--- config.mk ---
export PLATFORM = ihp-sg13g2
export DESIGN_NAME = pc_ifid_stage
export DESIGN_NICKNAME = d
export VERILOG_FILES = /design/src/rtl/pc_ifid_stage.sv
export SDC_FILE = /design/constraint.sdc
export NUM_CORES = 1
export LEC_CHECK = 0
export ABC_AREA = 1
export BUFFER_PORTS_ARGS = -buffer_cell sg13g2_buf_2
export CORE_UTILIZATION = 50
export CTS_CLUSTER_DIAMETER = 100
export DETAILED_ROUTE_END_ITERATION = 7
export PLACE_DENSITY = 0.73
export SLEW_MARGIN = 25
export SYNTH_ARGS = -nofsm -noshare
export SYNTH_HDL_FRONTEND = slang
export SYNTH_SLANG_ARGS = --single-unit
--- constraint.sdc ---
create_clock -name clk -period 4 [get_ports clk]
set_input_delay 0.4 -clock clk [delete_from_list [all_inputs] [get_ports clk]]
set_output_delay 0.4 -clock clk [all_outputs]
set_load 0.01 [all_outputs]
--- src/rtl/pc_ifid_stage.sv ---
// Fetch stage: owns the PC and the IF/ID register, obeys stall-controller hold
// requests, applies (or defers) branch/jump redirects and counts stall/flush events.
module pc_ifid_stage #(
    parameter logic [31:0] RESET_PC  = 32'h0000_0000,
    parameter logic [31:0] NOP_INSTR = 32'h0000_0000,
    parameter int          CNT_W     = 16
) (
    input  logic             clk,
    input  logic             reset,
    input  logic             PC_WriteEn,
    input  logic             IFID_WriteEn,
    input  logic             redirect,
    input  logic [31:0]      redirect_pc,
    output logic [31:0]      imem_addr,
    input  logic [31:0]      imem_rdata,
    output logic [31:0]      IFID_PC4,
    output logic [31:0]      IFID_Instr,
    output logic             IFID_Valid,
    output logic [CNT_W-1:0] stall_cycles,
    output logic [CNT_W-1:0] flush_count
);

    localparam logic [CNT_W-1:0] CNT_MAX = '1;

    logic [31:0] pcReg;
    logic [31:0] pcPlus4;
    logic [31:0] redirectTarget;
    logic [31:0] nextPc;
    logic        pendValid;
    logic [31:0] pendPc;
    logic        pendApply;
    logic        ifidFlush;
    logic        flushEvent;
    logic        unusedAlignBits;

    assign redirectTarget  = {redirect_pc[31:2], 2'b00};
    assign unusedAlignBits = ^redirect_pc[1:0];
    assign pcPlus4         = pcReg + 32'd4;
    assign imem_addr       = pcReg;

    // A live redirect always beats a queued one; the queued target is only
    // consumed on a cycle where the PC is allowed to move.
    always_comb begin
        nextPc    = pcPlus4;
        pendApply = 1'b0;
        if (redirect) begin
            nextPc = redirectTarget;
        end else if (pendValid) begin
            nextPc    = pendPc;
            pendApply = PC_WriteEn;
        end
    end

    // Only the accepting redirect is a counted flush event. Applying a queued
    // target still bubbles IF/ID so the stale sequential fetch never enters ID.
    always_comb begin
        flushEvent = redirect;
        ifidFlush  = redirect | pendApply;
    end

    always_ff @(posedge clk) begin
        if (reset) begin
            pcReg <= RESET_PC;
        end else if (PC_WriteEn) begin
            pcReg <= nextPc;
        end
    end

    always_ff @(posedge clk) begin
        if (reset) begin
            pendValid <= 1'b0;
            pendPc    <= 32'h0000_0000;
        end else if (PC_WriteEn) begin
            pendValid <= 1'b0;
        end else if (redirect) begin
            pendValid <= 1'b1;
            pendPc    <= redirectTarget;
        end
    end

    always_ff @(posedge clk) begin
        if (reset) begin
            IFID_PC4   <= 32'h0000_0000;
            IFID_Instr <= NOP_INSTR;
            IFID_Valid <= 1'b0;
        end else if (ifidFlush) begin
            IFID_Instr <= NOP_INSTR;
            IFID_Valid <= 1'b0;
        end else if (IFID_WriteEn) begin
            IFID_Instr <= imem_rdata;
            IFID_PC4   <= pcPlus4;
            IFID_Valid <= 1'b1;
        end
    end

    always_ff @(posedge clk) begin
        if (reset) begin
            stall_cycles <= '0;
            flush_count  <= '0;
        end else begin
            if (!PC_WriteEn && (stall_cycles != CNT_MAX)) begin
                stall_cycles <= stall_cycles + CNT_W'(1);
            end
            if (flushEvent && (flush_count != CNT_MAX)) begin
                flush_count <= flush_count + CNT_W'(1);
            end
        end
    end

    pcAligned: assert property (@(posedge clk) disable iff (reset) pcReg[1:0] == 2'b00);
    pendAligned: assert property (@(posedge clk) disable iff (reset) pendPc[1:0] == 2'b00);

endmodule

--- ihp-sg13g2_excerpts/config.mk ---
# From ihp-sg13g2/config.mk (excerpt)
# A value set with ?= is a default, which the design's own settings replace.
export DONT_USE_CELLS += \
sg13g2_lgcp_1 \
sg13g2_sighold \
sg13g2_slgcp_1 \
sg13g2_dfrbp_2
export CORE_MARGIN ?= 17.5
export PLACE_DENSITY ?= 0.65
export MIN_ROUTING_LAYER    ?= Metal2
export MAX_ROUTING_LAYER    ?= Metal5
--- ihp-sg13g2_excerpts/tech.lef ---
# From ihp-sg13g2/lef/sg13g2_tech.lef (excerpt)
LAYER Metal1
  TYPE ROUTING ;
  DIRECTION HORIZONTAL ;
  PITCH 0.42 ;
  WIDTH 0.16 ;
END Metal1
LAYER Metal2
  TYPE ROUTING ;
  DIRECTION VERTICAL ;
  PITCH 0.48 ;
  WIDTH 0.20 ;
END Metal2
LAYER Metal3
  TYPE ROUTING ;
  DIRECTION HORIZONTAL ;
  PITCH 0.42 ;
  WIDTH 0.20 ;
END Metal3
LAYER Metal4
  TYPE ROUTING ;
  DIRECTION VERTICAL ;
  PITCH 0.48 ;
  WIDTH 0.20 ;
END Metal4
LAYER Metal5
  TYPE ROUTING ;
  DIRECTION HORIZONTAL ;
  PITCH 0.42 ;
  WIDTH 0.20 ;
END Metal5
# From ihp-sg13g2/lef/sg13g2_stdcell.lef (excerpt)
SITE CoreSite
  CLASS CORE ;
  SIZE 0.48 BY 3.78 ;
END CoreSite
--- ihp-sg13g2_excerpts/setRC.tcl ---
# From ihp-sg13g2/setRC.tcl (excerpt)
# kohm/um and pF/um, for estimates until the routed wires are extracted.
set_layer_rc -layer Metal2 -resistance 2.53519E-03 -capacitance 1.69121E-04
set_layer_rc -layer Metal3 -resistance 1.54329E-03 -capacitance 1.82832E-04
set_layer_rc -layer Metal4 -resistance 6.31424E-04 -capacitance 1.66454E-04
set_layer_rc -layer Metal5 -resistance 6.84051E-04 -capacitance 8.57431E-05
set_wire_rc -signal -resistance 2.07259E-03 -capacitance 1.73072E-04
set_wire_rc -clock -resistance 2.48603E-03 -capacitance 1.44812E-04
--- ihp-sg13g2_excerpts/cells.lib ---
/* Parts of the Liberty data used for synthesis and timing (excerpt, values as in the source).
   Cells: for some kinds of gate, the type with the most total area after synthesis (run 1). It also
   covers part of the worst setup path after synthesis (run 1). Some of that path's arcs have their
   delay table, in full. Further tables are examples, with their first few index points only.
   Everything else is left out. */
/* ihp-sg13g2/lib/sg13g2_stdcell_typ_1p20V_25C.lib */
library (sg13g2_stdcell_typ_1p20V_25C) {
  delay_model : table_lookup;
  capacitive_load_unit (1,pf);
  leakage_power_unit : "1pW";
  time_unit : "1ns";
  voltage_unit : "1V";
  input_threshold_pct_fall : 50;
  input_threshold_pct_rise : 50;
  nom_temperature : 25;
  nom_voltage : 1.2;
  output_threshold_pct_fall : 50;
  output_threshold_pct_rise : 50;
  slew_lower_threshold_pct_fall : 20;
  slew_lower_threshold_pct_rise : 20;
  slew_upper_threshold_pct_fall : 80;
  slew_upper_threshold_pct_rise : 80;
  operating_conditions (sg13g2_stdcell_typ_1p20V_25C) {
    process : 1;
    temperature : 25;
    voltage : 1.2;
  }
  power_lut_template (POWER_7x7ds1) {
    variable_1 : input_transition_time;
    variable_2 : total_output_net_capacitance;
  }
  lu_table_template (TIMING_DELAY_7x7ds1) {
    variable_1 : input_net_transition;
    variable_2 : total_output_net_capacitance;
  }
  power_lut_template (passive_POWER_7x1ds1) {
    variable_1 : input_transition_time;
  }
  cell (sg13g2_a21oi_1) {
    area : 9.072;
    cell_leakage_power : 114.477;
    pin (Y) {
      direction : "output";
      function : "!((A1*A2)+B1)";
      internal_power () {
        related_pin : "B1";
        rise_power (POWER_7x7ds1) {
          index_1 ("0.0186, 0.0966, 0.174");
          index_2 ("0.001, 0.0234");
          values ( \
            "0.00220478, 0.00264468", \
            "0.00214634, 0.00240001", \
            "0.00229774, 0.00232475" \
          );
        }
      }
    }
    pin (A1) {
      direction : "input";
      capacitance : 0.00301392;
    }
    pin (A2) {
      direction : "input";
      capacitance : 0.00304949;
    }
    pin (B1) {
      direction : "input";
      capacitance : 0.00287829;
    }
  }
  cell (sg13g2_dfrbpq_1) {
    area : 48.9888;
    cell_leakage_power : 510.516;
    pin (Q) {
      direction : "output";
      function : "IQ";
    }
    pin (CLK) {
      direction : "input";
      capacitance : 0.00276968;
      internal_power () {
        rise_power (passive_POWER_7x1ds1) {
          index_1 ("0.0186, 0.0966");
          values ( \
            "0.0110468, 0.0106605" \
          );
        }
      }
    }
    pin (D) {
      direction : "input";
      capacitance : 0.00141962;
    }
    pin (RESET_B) {
      direction : "input";
      capacitance : 0.00508666;
    }
    ff (IQ,IQN) {
      clear : "RESET_B'";
      clocked_on : "CLK";
      next_state : "D";
    }
  }
  cell (sg13g2_nand2_1) {
    area : 7.2576;
    cell_leakage_power : 81.2456;
    pin (Y) {
      direction : "output";
      function : "!(A*B)";
    }
    pin (A) {
      direction : "input";
      capacitance : 0.00288593;
    }
    pin (B) {
      direction : "input";
      capacitance : 0.00297812;
    }
  }
  cell (sg13g2_nand2_2) {
    area : 10.8864;
    pin (Y) {
      direction : "output";
      function : "!(A*B)";
      timing () {
        related_pin : "A";
        timing_sense : negative_unate;
        timing_type : combinational;
        cell_fall (TIMING_DELAY_7x7ds1) {
          index_1 ("0.0186, 0.0966, 0.174, 0.3294, 0.6408, 1.263, 2.5074");
          index_2 ("0.001, 0.0468, 0.078, 0.1296, 0.216, 0.36, 0.6");
          values ( \
            "0.027759, 0.128487, 0.194985, 0.3049, 0.488909, 0.795165, 1.30555", \
            "0.0486642, 0.169885, 0.237191, 0.347275, 0.531201, 0.837848, 1.34838", \
            "0.0604594, 0.205843, 0.277278, 0.388975, 0.572965, 0.879277, 1.39052", \
            "0.0763355, 0.262417, 0.345925, 0.467489, 0.655471, 0.962134, 1.4726", \
            "0.099341, 0.346731, 0.452737, 0.598365, 0.809961, 1.12933, 1.64114", \
            "0.131764, 0.467953, 0.607116, 0.796369, 1.05556, 1.42464, 1.97195", \
            "0.178595, 0.631576, 0.82412, 1.07624, 1.41814, 1.88283, 2.53313" \
          );
        }
      }
    }
    pin (A) {
      direction : "input";
      capacitance : 0.00559162;
    }
    pin (B) {
      direction : "input";
      capacitance : 0.00571313;
    }
  }
  cell (sg13g2_nor3_2) {
    area : 16.3296;
    pin (Y) {
      direction : "output";
      function : "!(A+B+C)";
      timing () {
        related_pin : "C";
        timing_sense : negative_unate;
        timing_type : combinational;
        cell_rise (TIMING_DELAY_7x7ds1) {
          index_1 ("0.0186, 0.0966, 0.174, 0.3294, 0.6408, 1.263, 2.5074");
          index_2 ("0.001, 0.0468, 0.078, 0.1296, 0.216, 0.36, 0.6");
          values ( \
            "0.0462979, 0.253526, 0.390759, 0.617562, 0.997037, 1.62928, 2.68308", \
            "0.0695274, 0.282839, 0.420789, 0.648393, 1.02916, 1.66096, 2.71514", \
            "0.0837911, 0.313448, 0.451341, 0.678827, 1.05892, 1.69223, 2.74592", \
            "0.103388, 0.372808, 0.514885, 0.74282, 1.1224, 1.75539, 2.80949", \
            "0.131708, 0.469908, 0.631673, 0.872589, 1.25616, 1.88833, 2.94145", \
            "0.171893, 0.606864, 0.806901, 1.08925, 1.50625, 2.1514, 3.20189", \
            "0.229713, 0.794729, 1.05377, 1.40776, 1.91268, 2.63493, 3.73142" \
          );
        }
      }
    }
    pin (A) {
      direction : "input";
      capacitance : 0.00575969;
    }
    pin (B) {
      direction : "input";
      capacitance : 0.0057518;
    }
    pin (C) {
      direction : "input";
      capacitance : 0.00557185;
    }
  }
}
* The excerpt's cells in the synthesized netlist (run 1)
Instances and area:
- dfrbpq_1 | count 156, area 7642.3 µm²
- a21oi_1 | count 122, area 1106.8 µm²
- nand2_1 | count 117, area 849.1 µm²
- nor3_2 | count 5, area 81.6 µm²
- nand2_2 | count 7, area 76.2 µm²
- other types (23) | count 449, area 3980.8 µm²
- all cells | count 856, area 13736.8 µm²

* Worst setup path after synthesis (run 1), arc by arc
OpenSTA, ideal clock, no wires.
Start of the path: kind register -> register, launch clock arrival 0.0000 ns
Arcs:
- dfrbpq_1 | pins CLK -> Q, transitions rise -> rise, input transition 0.0000 ns, output load 0.0311 pF, arc delay 0.2338 ns, arrival at the output 0.2338 ns
- nand2_2 | pins A -> Y, transitions rise -> fall, input transition 0.1340 ns, output load 0.0136 pF, arc delay 0.0910 ns, arrival at the output 0.3248 ns
- nor3_2 | pins C -> Y, transitions fall -> rise, input transition 0.0706 ns, output load 0.0128 pF, arc delay 0.1164 ns, arrival at the output 0.4412 ns
- nand4_1 | pins A -> Y, transitions rise -> fall, input transition 0.1218 ns, output load 0.0165 pF, arc delay 0.2217 ns, arrival at the output 0.6629 ns
- nor3_2 | pins C -> Y, transitions fall -> rise, input transition 0.2197 ns, output load 0.0128 pF, arc delay 0.1519 ns, arrival at the output 0.8148 ns
- nand4_1 | pins A -> Y, transitions rise -> fall, input transition 0.1419 ns, output load 0.0162 pF, arc delay 0.2265 ns, arrival at the output 1.0413 ns
- nor3_2 | pins C -> Y, transitions fall -> rise, input transition 0.2192 ns, output load 0.0107 pF, arc delay 0.1404 ns, arrival at the output 1.1817 ns
- nand4_1 | pins A -> Y, transitions rise -> fall, input transition 0.1296 ns, output load 0.0036 pF, arc delay 0.1130 ns, arrival at the output 1.2947 ns
- buf_4 | pins A -> X, transitions fall -> fall, input transition 0.0934 ns, output load 0.0191 pF, arc delay 0.1110 ns, arrival at the output 1.4057 ns
- nor3_2 | pins C -> Y, transitions fall -> rise, input transition 0.0319 ns, output load 0.0169 pF, arc delay 0.1224 ns, arrival at the output 1.5281 ns
- nand4_1 | pins A -> Y, transitions rise -> fall, input transition 0.1437 ns, output load 0.0159 pF, arc delay 0.2246 ns, arrival at the output 1.7527 ns
- nor2_2 | pins B -> Y, transitions fall -> rise, input transition 0.2166 ns, output load 0.0080 pF, arc delay 0.0998 ns, arrival at the output 1.8525 ns
- nand3_1 | pins A -> Y, transitions rise -> fall, input transition 0.0833 ns, output load 0.0112 pF, arc delay 0.1316 ns, arrival at the output 1.9840 ns
- nand2_2 | pins A -> Y, transitions fall -> rise, input transition 0.1222 ns, output load 0.0057 pF, arc delay 0.0520 ns, arrival at the output 2.0360 ns
- nand2_2 | pins A -> Y, transitions rise -> fall, input transition 0.0413 ns, output load 0.0083 pF, arc delay 0.0509 ns, arrival at the output 2.0869 ns
- nand2_2 | pins A -> Y, transitions fall -> rise, input transition 0.0410 ns, output load 0.0057 pF, arc delay 0.0332 ns, arrival at the output 2.1202 ns
- nand2_2 | pins A -> Y, transitions rise -> fall, input transition 0.0277 ns, output load 0.0055 pF, arc delay 0.0403 ns, arrival at the output 2.1605 ns
- nand2_2 | pins A -> Y, transitions fall -> rise, input transition 0.0349 ns, output load 0.0057 pF, arc delay 0.0316 ns, arrival at the output 2.1921 ns
- nand2_2 | pins A -> Y, transitions rise -> fall, input transition 0.0283 ns, output load 0.0014 pF, arc delay 0.0313 ns, arrival at the output 2.2234 ns
At the end point: data arrival time 2.2234 ns, required time 3.8822 ns, path slack 1.6587 ns

==> results.cfg, run 1 <==
[floorplanning]
ios = 198
core_area_mm2 = 0.0268
die_height_um = 201
die-area_mm2 = 0.0403
taps = 0
start_util = 0.512
row_count = 43
dieWidth_um = 201

[hold_path]
hold_path_class = in2reg
hp-start = imem_rdata[21]

[cts]
cts.clk_slew.worst_paths_ps = 20
htree_levels = 5
cts_resized = 0
clkLatencyLatePin_ps = 370
cts_tree = built
clock-sinks = 156
ctsHoldBuffers = 0
clock_path_buffers = 3
cts_setup_buffers = 0
clockRootBuffer = buf_8
numCtsBuffers = 49

[cells_and_area]
layout-drive-gt1-share = 0.201
antenna_cells = 0
syn_to_final_growth_pct = 32.3
fin_util = 0.677
fillers = 1358
final_cells = 1271
multi_input_area_mm2 = 0.00519
seqCellArea_mm2 = 0.00764
nets = 1338

[synth]
synth_commonest_cells = 156 x dfrbpq_1, 122 x a21oi_1, 117 x nand2_1, 81 x o21ai_1, 73 x nor2_1
synth.distinct_cells = 28
yosysSeqAreaShare = 0.556
synth_area_mm2 = 0.0137
synth.area.top_cells = dfrbpq_1 56%, a21oi_1 8.1%, nand2_1 6.2%
syn_inst = 856
syn_area_per_cell_um2 = 16.0
yosys_warnings = 1
yosysMostFrequentCell = dfrbpq_1
synth-main-ff-cell = dfrbpq_1
synth_top_area_share = 0.556
ys_seq_elements = 156
yosysTopAreaCell = dfrbpq_1

[timing]
final-hold-violation-count = 0
skew_ps = 9.81
worst_pin_slew_ps = 325
drv_fanout = 1
setup_viol = 0
slew_viol_final = 0
post-route-min-period_ps = 3000
worst_slack_ps = 1000
slew_headroom = 0.870
fmax_ghz = 0.334
fin_setup_tns_ps = 0
finalCritPeriodShare = 0.750
rsz0062_at_grt = no

[setup_path]
max_stage_delay_ps = 340
crit_slowest_cell = nand4_1
crit_chain = nand2_2, nor3_2, nand4_1, nor3_2, nand4_1, nor3_2, nand4_1, nor3_2, nand4_1, nor3_2, nand3_1, nand2_2, nand2_2, nand2_2, nand2_2, nand2_2
endpoint_kind = flip-flop
worst_path_most_repeated_cell = nand2_2
critPathLaunchType = flip-flop
worstSetupStartpoint = imem_addr[2]
worstReg2RegStart = imem_addr[2]
critPathArrivalTime_ps = 3240
critPathRequiredTime_ps = 4240
criticalPathCategory = reg2reg
critical_path.max_fanout = 6

[global_routing]
grt_pass1_vias = 7154
grt_max_degree = 17
grt_antenna_before_repair = 0
grtUsageTotal = 0.0976
grt_pass1_wl_um = 45500
grt_overflow = 0

[pwr]
p_leak_nw = 643
finalPower_mw = 4.18
max-vdd-ir-drop_mv = 4.03
p_per_area_mw_per_mm2 = 230

[place]
port_buffers = 191
post-place-ws_ps = 955
dp_cells = 1218
place_congestion = 0.510
dp_hpwl_um = 23400

[routing]
ant_nets = 0
drt_iter0_markers = 228
routed_wirelength_um = 29500
wl_per_cell_um = 23.2
via_per_inst = 5.26
vias = 6683
dr.pass1.iters = 4
drc = 0

[status]
status = finished, violations left
violations = max-fanout violations

[job]
maxCapViolations = 0
-- where the power goes --
group	switching, mW	internal, mW
Combinational	0.154	0.0950
Clock	0.519	1.19
Sequential	0.0297	2.20
-- path summary, 6_finish.rpt --
kind | endpoint | slack (ps) | depth (start not counted)
max | imem_addr[31] | 1000 | 16
min | IFID_Instr[21] | 220 | 3
max reg2reg | imem_addr[31] | 1000 | 16
min reg2reg | IFID_Valid | 300 | 2
-- registers in the layout (all words and copies together) (netlist names) --
register,flops
flush_count,16
pendPc,30
IFID_PC4,30
pendValid,1
IFID_Valid,1
IFID_Instr,32
stall_cycles,16
imem_addr,30
-- area by class of cell --
type | count | area share
Sequential cell | 156 | 0.420
Multi-Input combinational cell | 566 | 0.285
Timing Repair Buffer | 265 | 0.125
Clock buffer | 49 | 0.0827
Tie cell | 160 | 0.0639
Inverter | 71 | 0.0216
Clock inverter | 4 | 0.00120
-- per-stage QoR --
| stage | area (um^2) | hold WS, ps |
|---|---|---|
| floorplan | 14900 | 279 |
| global placement | 16700 | 280 |
| detailed placement | 16700 | 282 |
| CTS | 18200 | 189 |
| global route | 18200 | 182 |
| finish | 18200 | 216 |
-- cell families (layout without fill, tap and decap cells) --
family	Yosys count	after routing	synth area share
buffers and inverters	132	389	0.0649
AO/OA/AOI/OAI	235	235	0.167
flip-flops	156	156	0.556
AND/OR/NAND/NOR	310	310	0.189
other	2	160	0.00106
XOR/XNOR	21	21	0.0222
-- worst max-delay path: cells and delay by family, from the launching register on --
kind / cells / cell delay (ps)
AND/OR/NAND/NOR: 16 / 2650
flip-flops: 1 / 250
-- layout by cell type (no fill, tap or decap), types with 14 or more instances in the layout --
cell type,instances
a221oi_1,24
nor2_1,73
buf_1,74
nor3_1,26
nor2b_1,25
nand3b_1,14
nand2_1,117
nand3_1,16
dfrbpq_1,156
o21ai_1,81
tiehi,156
a21oi_1,122
buf_2,191
inv_1,74
buf_8,33
buf_16,16
xnor2_1,17
-- routing by layer --
| layer | routed length, um | track usage | vias up |
|---|---|---|---|
| Metal1 | - | - | 3651 |
| Metal2 | 15300 | 0.233 | 2928 |
| Metal3 | 13600 | 0.163 | 102 |
| Metal4 | 594 | 0.000553 | 2 |
| Metal5 | 20 | 0 | - |
No activity file was read; power rests on OpenSTA's default activity.
==> inputs of run 2 (changes only) <==
Clock period 4 ns to 2.93 ns, I/O delays scaled along.
==> run 2 against run 1 <==
Register-to-register slack lost 680 ps. Worst setup slack lost 680 ps. Flip-flop and latch count is the same. Sequential share of layout area shrank 0.084 points. Critical path type unchanged. Clock power grew 36%. Clock skew shrank 4.9 ps. Maximum frequency grew 15%. Global-route usage shrank 0.059 points. The run still ends with max-fanout violations unresolved.
==> results.cfg, run 2 (synthesis gave the netlist of run 1 again) <==
[routing]
wl_metal2_um = 15300
drc = 0
via_per_inst = 5.24
dr.pass1.iters = 4
drt_iter0_markers = 318
routed_wirelength_um = 29600
wl_per_cell_um = 23.2
wl_metal4_um = 551
wl_metal3_um = 13700
vias = 6681
ant_nets = 0

[timing]
timing.hold.ws_ps = 109
slew_headroom = 0.870
fin_setup_tns_ps = 0
post-route-min-period_ps = 2610
skew_ps = 4.96
worst_slack_ps = 317
drv_fanout = 1
slew_viol_final = 0
finalCritPeriodShare = 0.892
setup_viol = 0
worst_pin_slew_ps = 325
fmax_ghz = 0.383
final-hold-violation-count = 0

[cells_and_area]
seqCellArea_mm2 = 0.00764
final_common_cell = buf_2
fin_util = 0.679
final_cell_mix = 191 x buf_2, 156 x dfrbpq_1, 156 x tiehi
multi_input_area_mm2 = 0.00519
fillers = 1385
syn_to_final_growth_pct = 32.6
largest_reg_flops = 32
antenna_cells = 0
layout-drive-gt1-share = 0.202
fin_area_mm2 = 0.0182
top_register = IFID_Instr
nets = 1342

[floorplanning]
ios = 198
die_height_um = 201
dieWidth_um = 201
core_area_mm2 = 0.0268
row_count = 43
die-area_mm2 = 0.0403
start_util = 0.512
taps = 0

[setup_path]
r2r-end = imem_addr[31]
r2r_cells = 18
endpoint_kind = flip-flop
critPathArrivalTime_ps = 2870
worstSetupStartpoint = imem_addr[2]
critPathLaunchType = flip-flop
reg2reg_slack_ps = 320
critPathRequiredTime_ps = 3180
worstReg2RegStart = imem_addr[2]
critical_path.max_fanout = 6
criticalPathCategory = reg2reg

[global_routing]
grt_pass1_vias = 6910
grt_max_degree = 17
grtUsageTotal = 0.0970
grt_pass1_wl_um = 44800
grt_overflow = 0
grt_antenna_before_repair = 0

[status]
violations = max-fanout violations
status = finished, violations left

[cts]
cts_tree = built
clock-sinks = 156
numCtsBuffers = 49
clockRootBuffer = buf_8
htree_levels = 5
cts_resized = 0
cts.clk_slew.worst_paths_ps = 30
clkLatencyLatePin_ps = 370
clock_path_buffers = 3

[hold_path]
hp-start = imem_rdata[24]
holdPathEnd = IFID_Instr[24]
hold_path_class = in2reg
hold_depth = 3

[pwr]
p_leak_nw = 636
p_per_area_mw_per_mm2 = 314
max-vdd-ir-drop_mv = 9.40

[place]
dpl_cell_area_mm2 = 0.0167
port_buffers = 191
dp_hpwl_um = 23500
place_congestion = 0.508
post-place-ws_ps = 121

[job]
maxCapViolations = 0
-- run 2: how the worst max path moves through the flow --
stage	slack (ps)	cells after the start	to
2_1_floorplan	590	18	imem_addr[31]
3_3_place_gp	230	17	imem_addr[31]
3_5_place_dp	120	17	imem_addr[31]
4_1_cts	110	17	imem_addr[31]
5_1_grt	-10	18	imem_addr[31]
6_report	320	18	imem_addr[31]
-- run 2: area by class of cell --
class / count / share of cell area
clock inverters: 4 / 0.00120
inverters: 71 / 0.0215
clock buffers: 49 / 0.0826
repair buffers: 269 / 0.127
tie cells: 160 / 0.0637
multi-input cells: 566 / 0.285
flip-flops and latches: 156 / 0.420
-- run 2: critical path: stages, from the launching register on --
cell      delay [ps]
dfrbpq_1         260
nand2_2          100
nor3_2           140
nand4_1          270
nor3_2           180
nand4_1          230
nor3_2           160
nand4_1          180
nor3_2           210
nand4_1          160
buf_4            120
nor2_2            70
nand3_1          140
nand2_2           60
nand2_2           60
nand2_2           40
nand2_2           50
nand2_2           30
nand2_2           40
-- run 2: power by group --
part / internal (mW) / switching [mW]
Combinational: 0.130 / 0.212
Sequential: 3.00 / 0.0409
Clock: 1.62 / 0.711
-- run 2: timing repair --
item / CTS / global route
setup endpoints to repair: 0 / 8
setup buffers: 0 / 1
hold buffers: 0 / 0
-- run 2: per-layer routing --
metal   GRT usage  vias to the layer above
Metal3      0.160                       77
Metal4          0                        2
Metal5          0                        -
Metal2      0.235                     2941
Metal1          -                     3661
-- run 2: stage by stage --
stage / power, mW / std cells
after floorplan: 3.25 / 1014
after global placement: 3.39 / 1221
after detailed placement: 3.40 / 1221
after CTS: 5.74 / 1274
after global routing: 5.89 / 1275
final: 5.72 / 1275
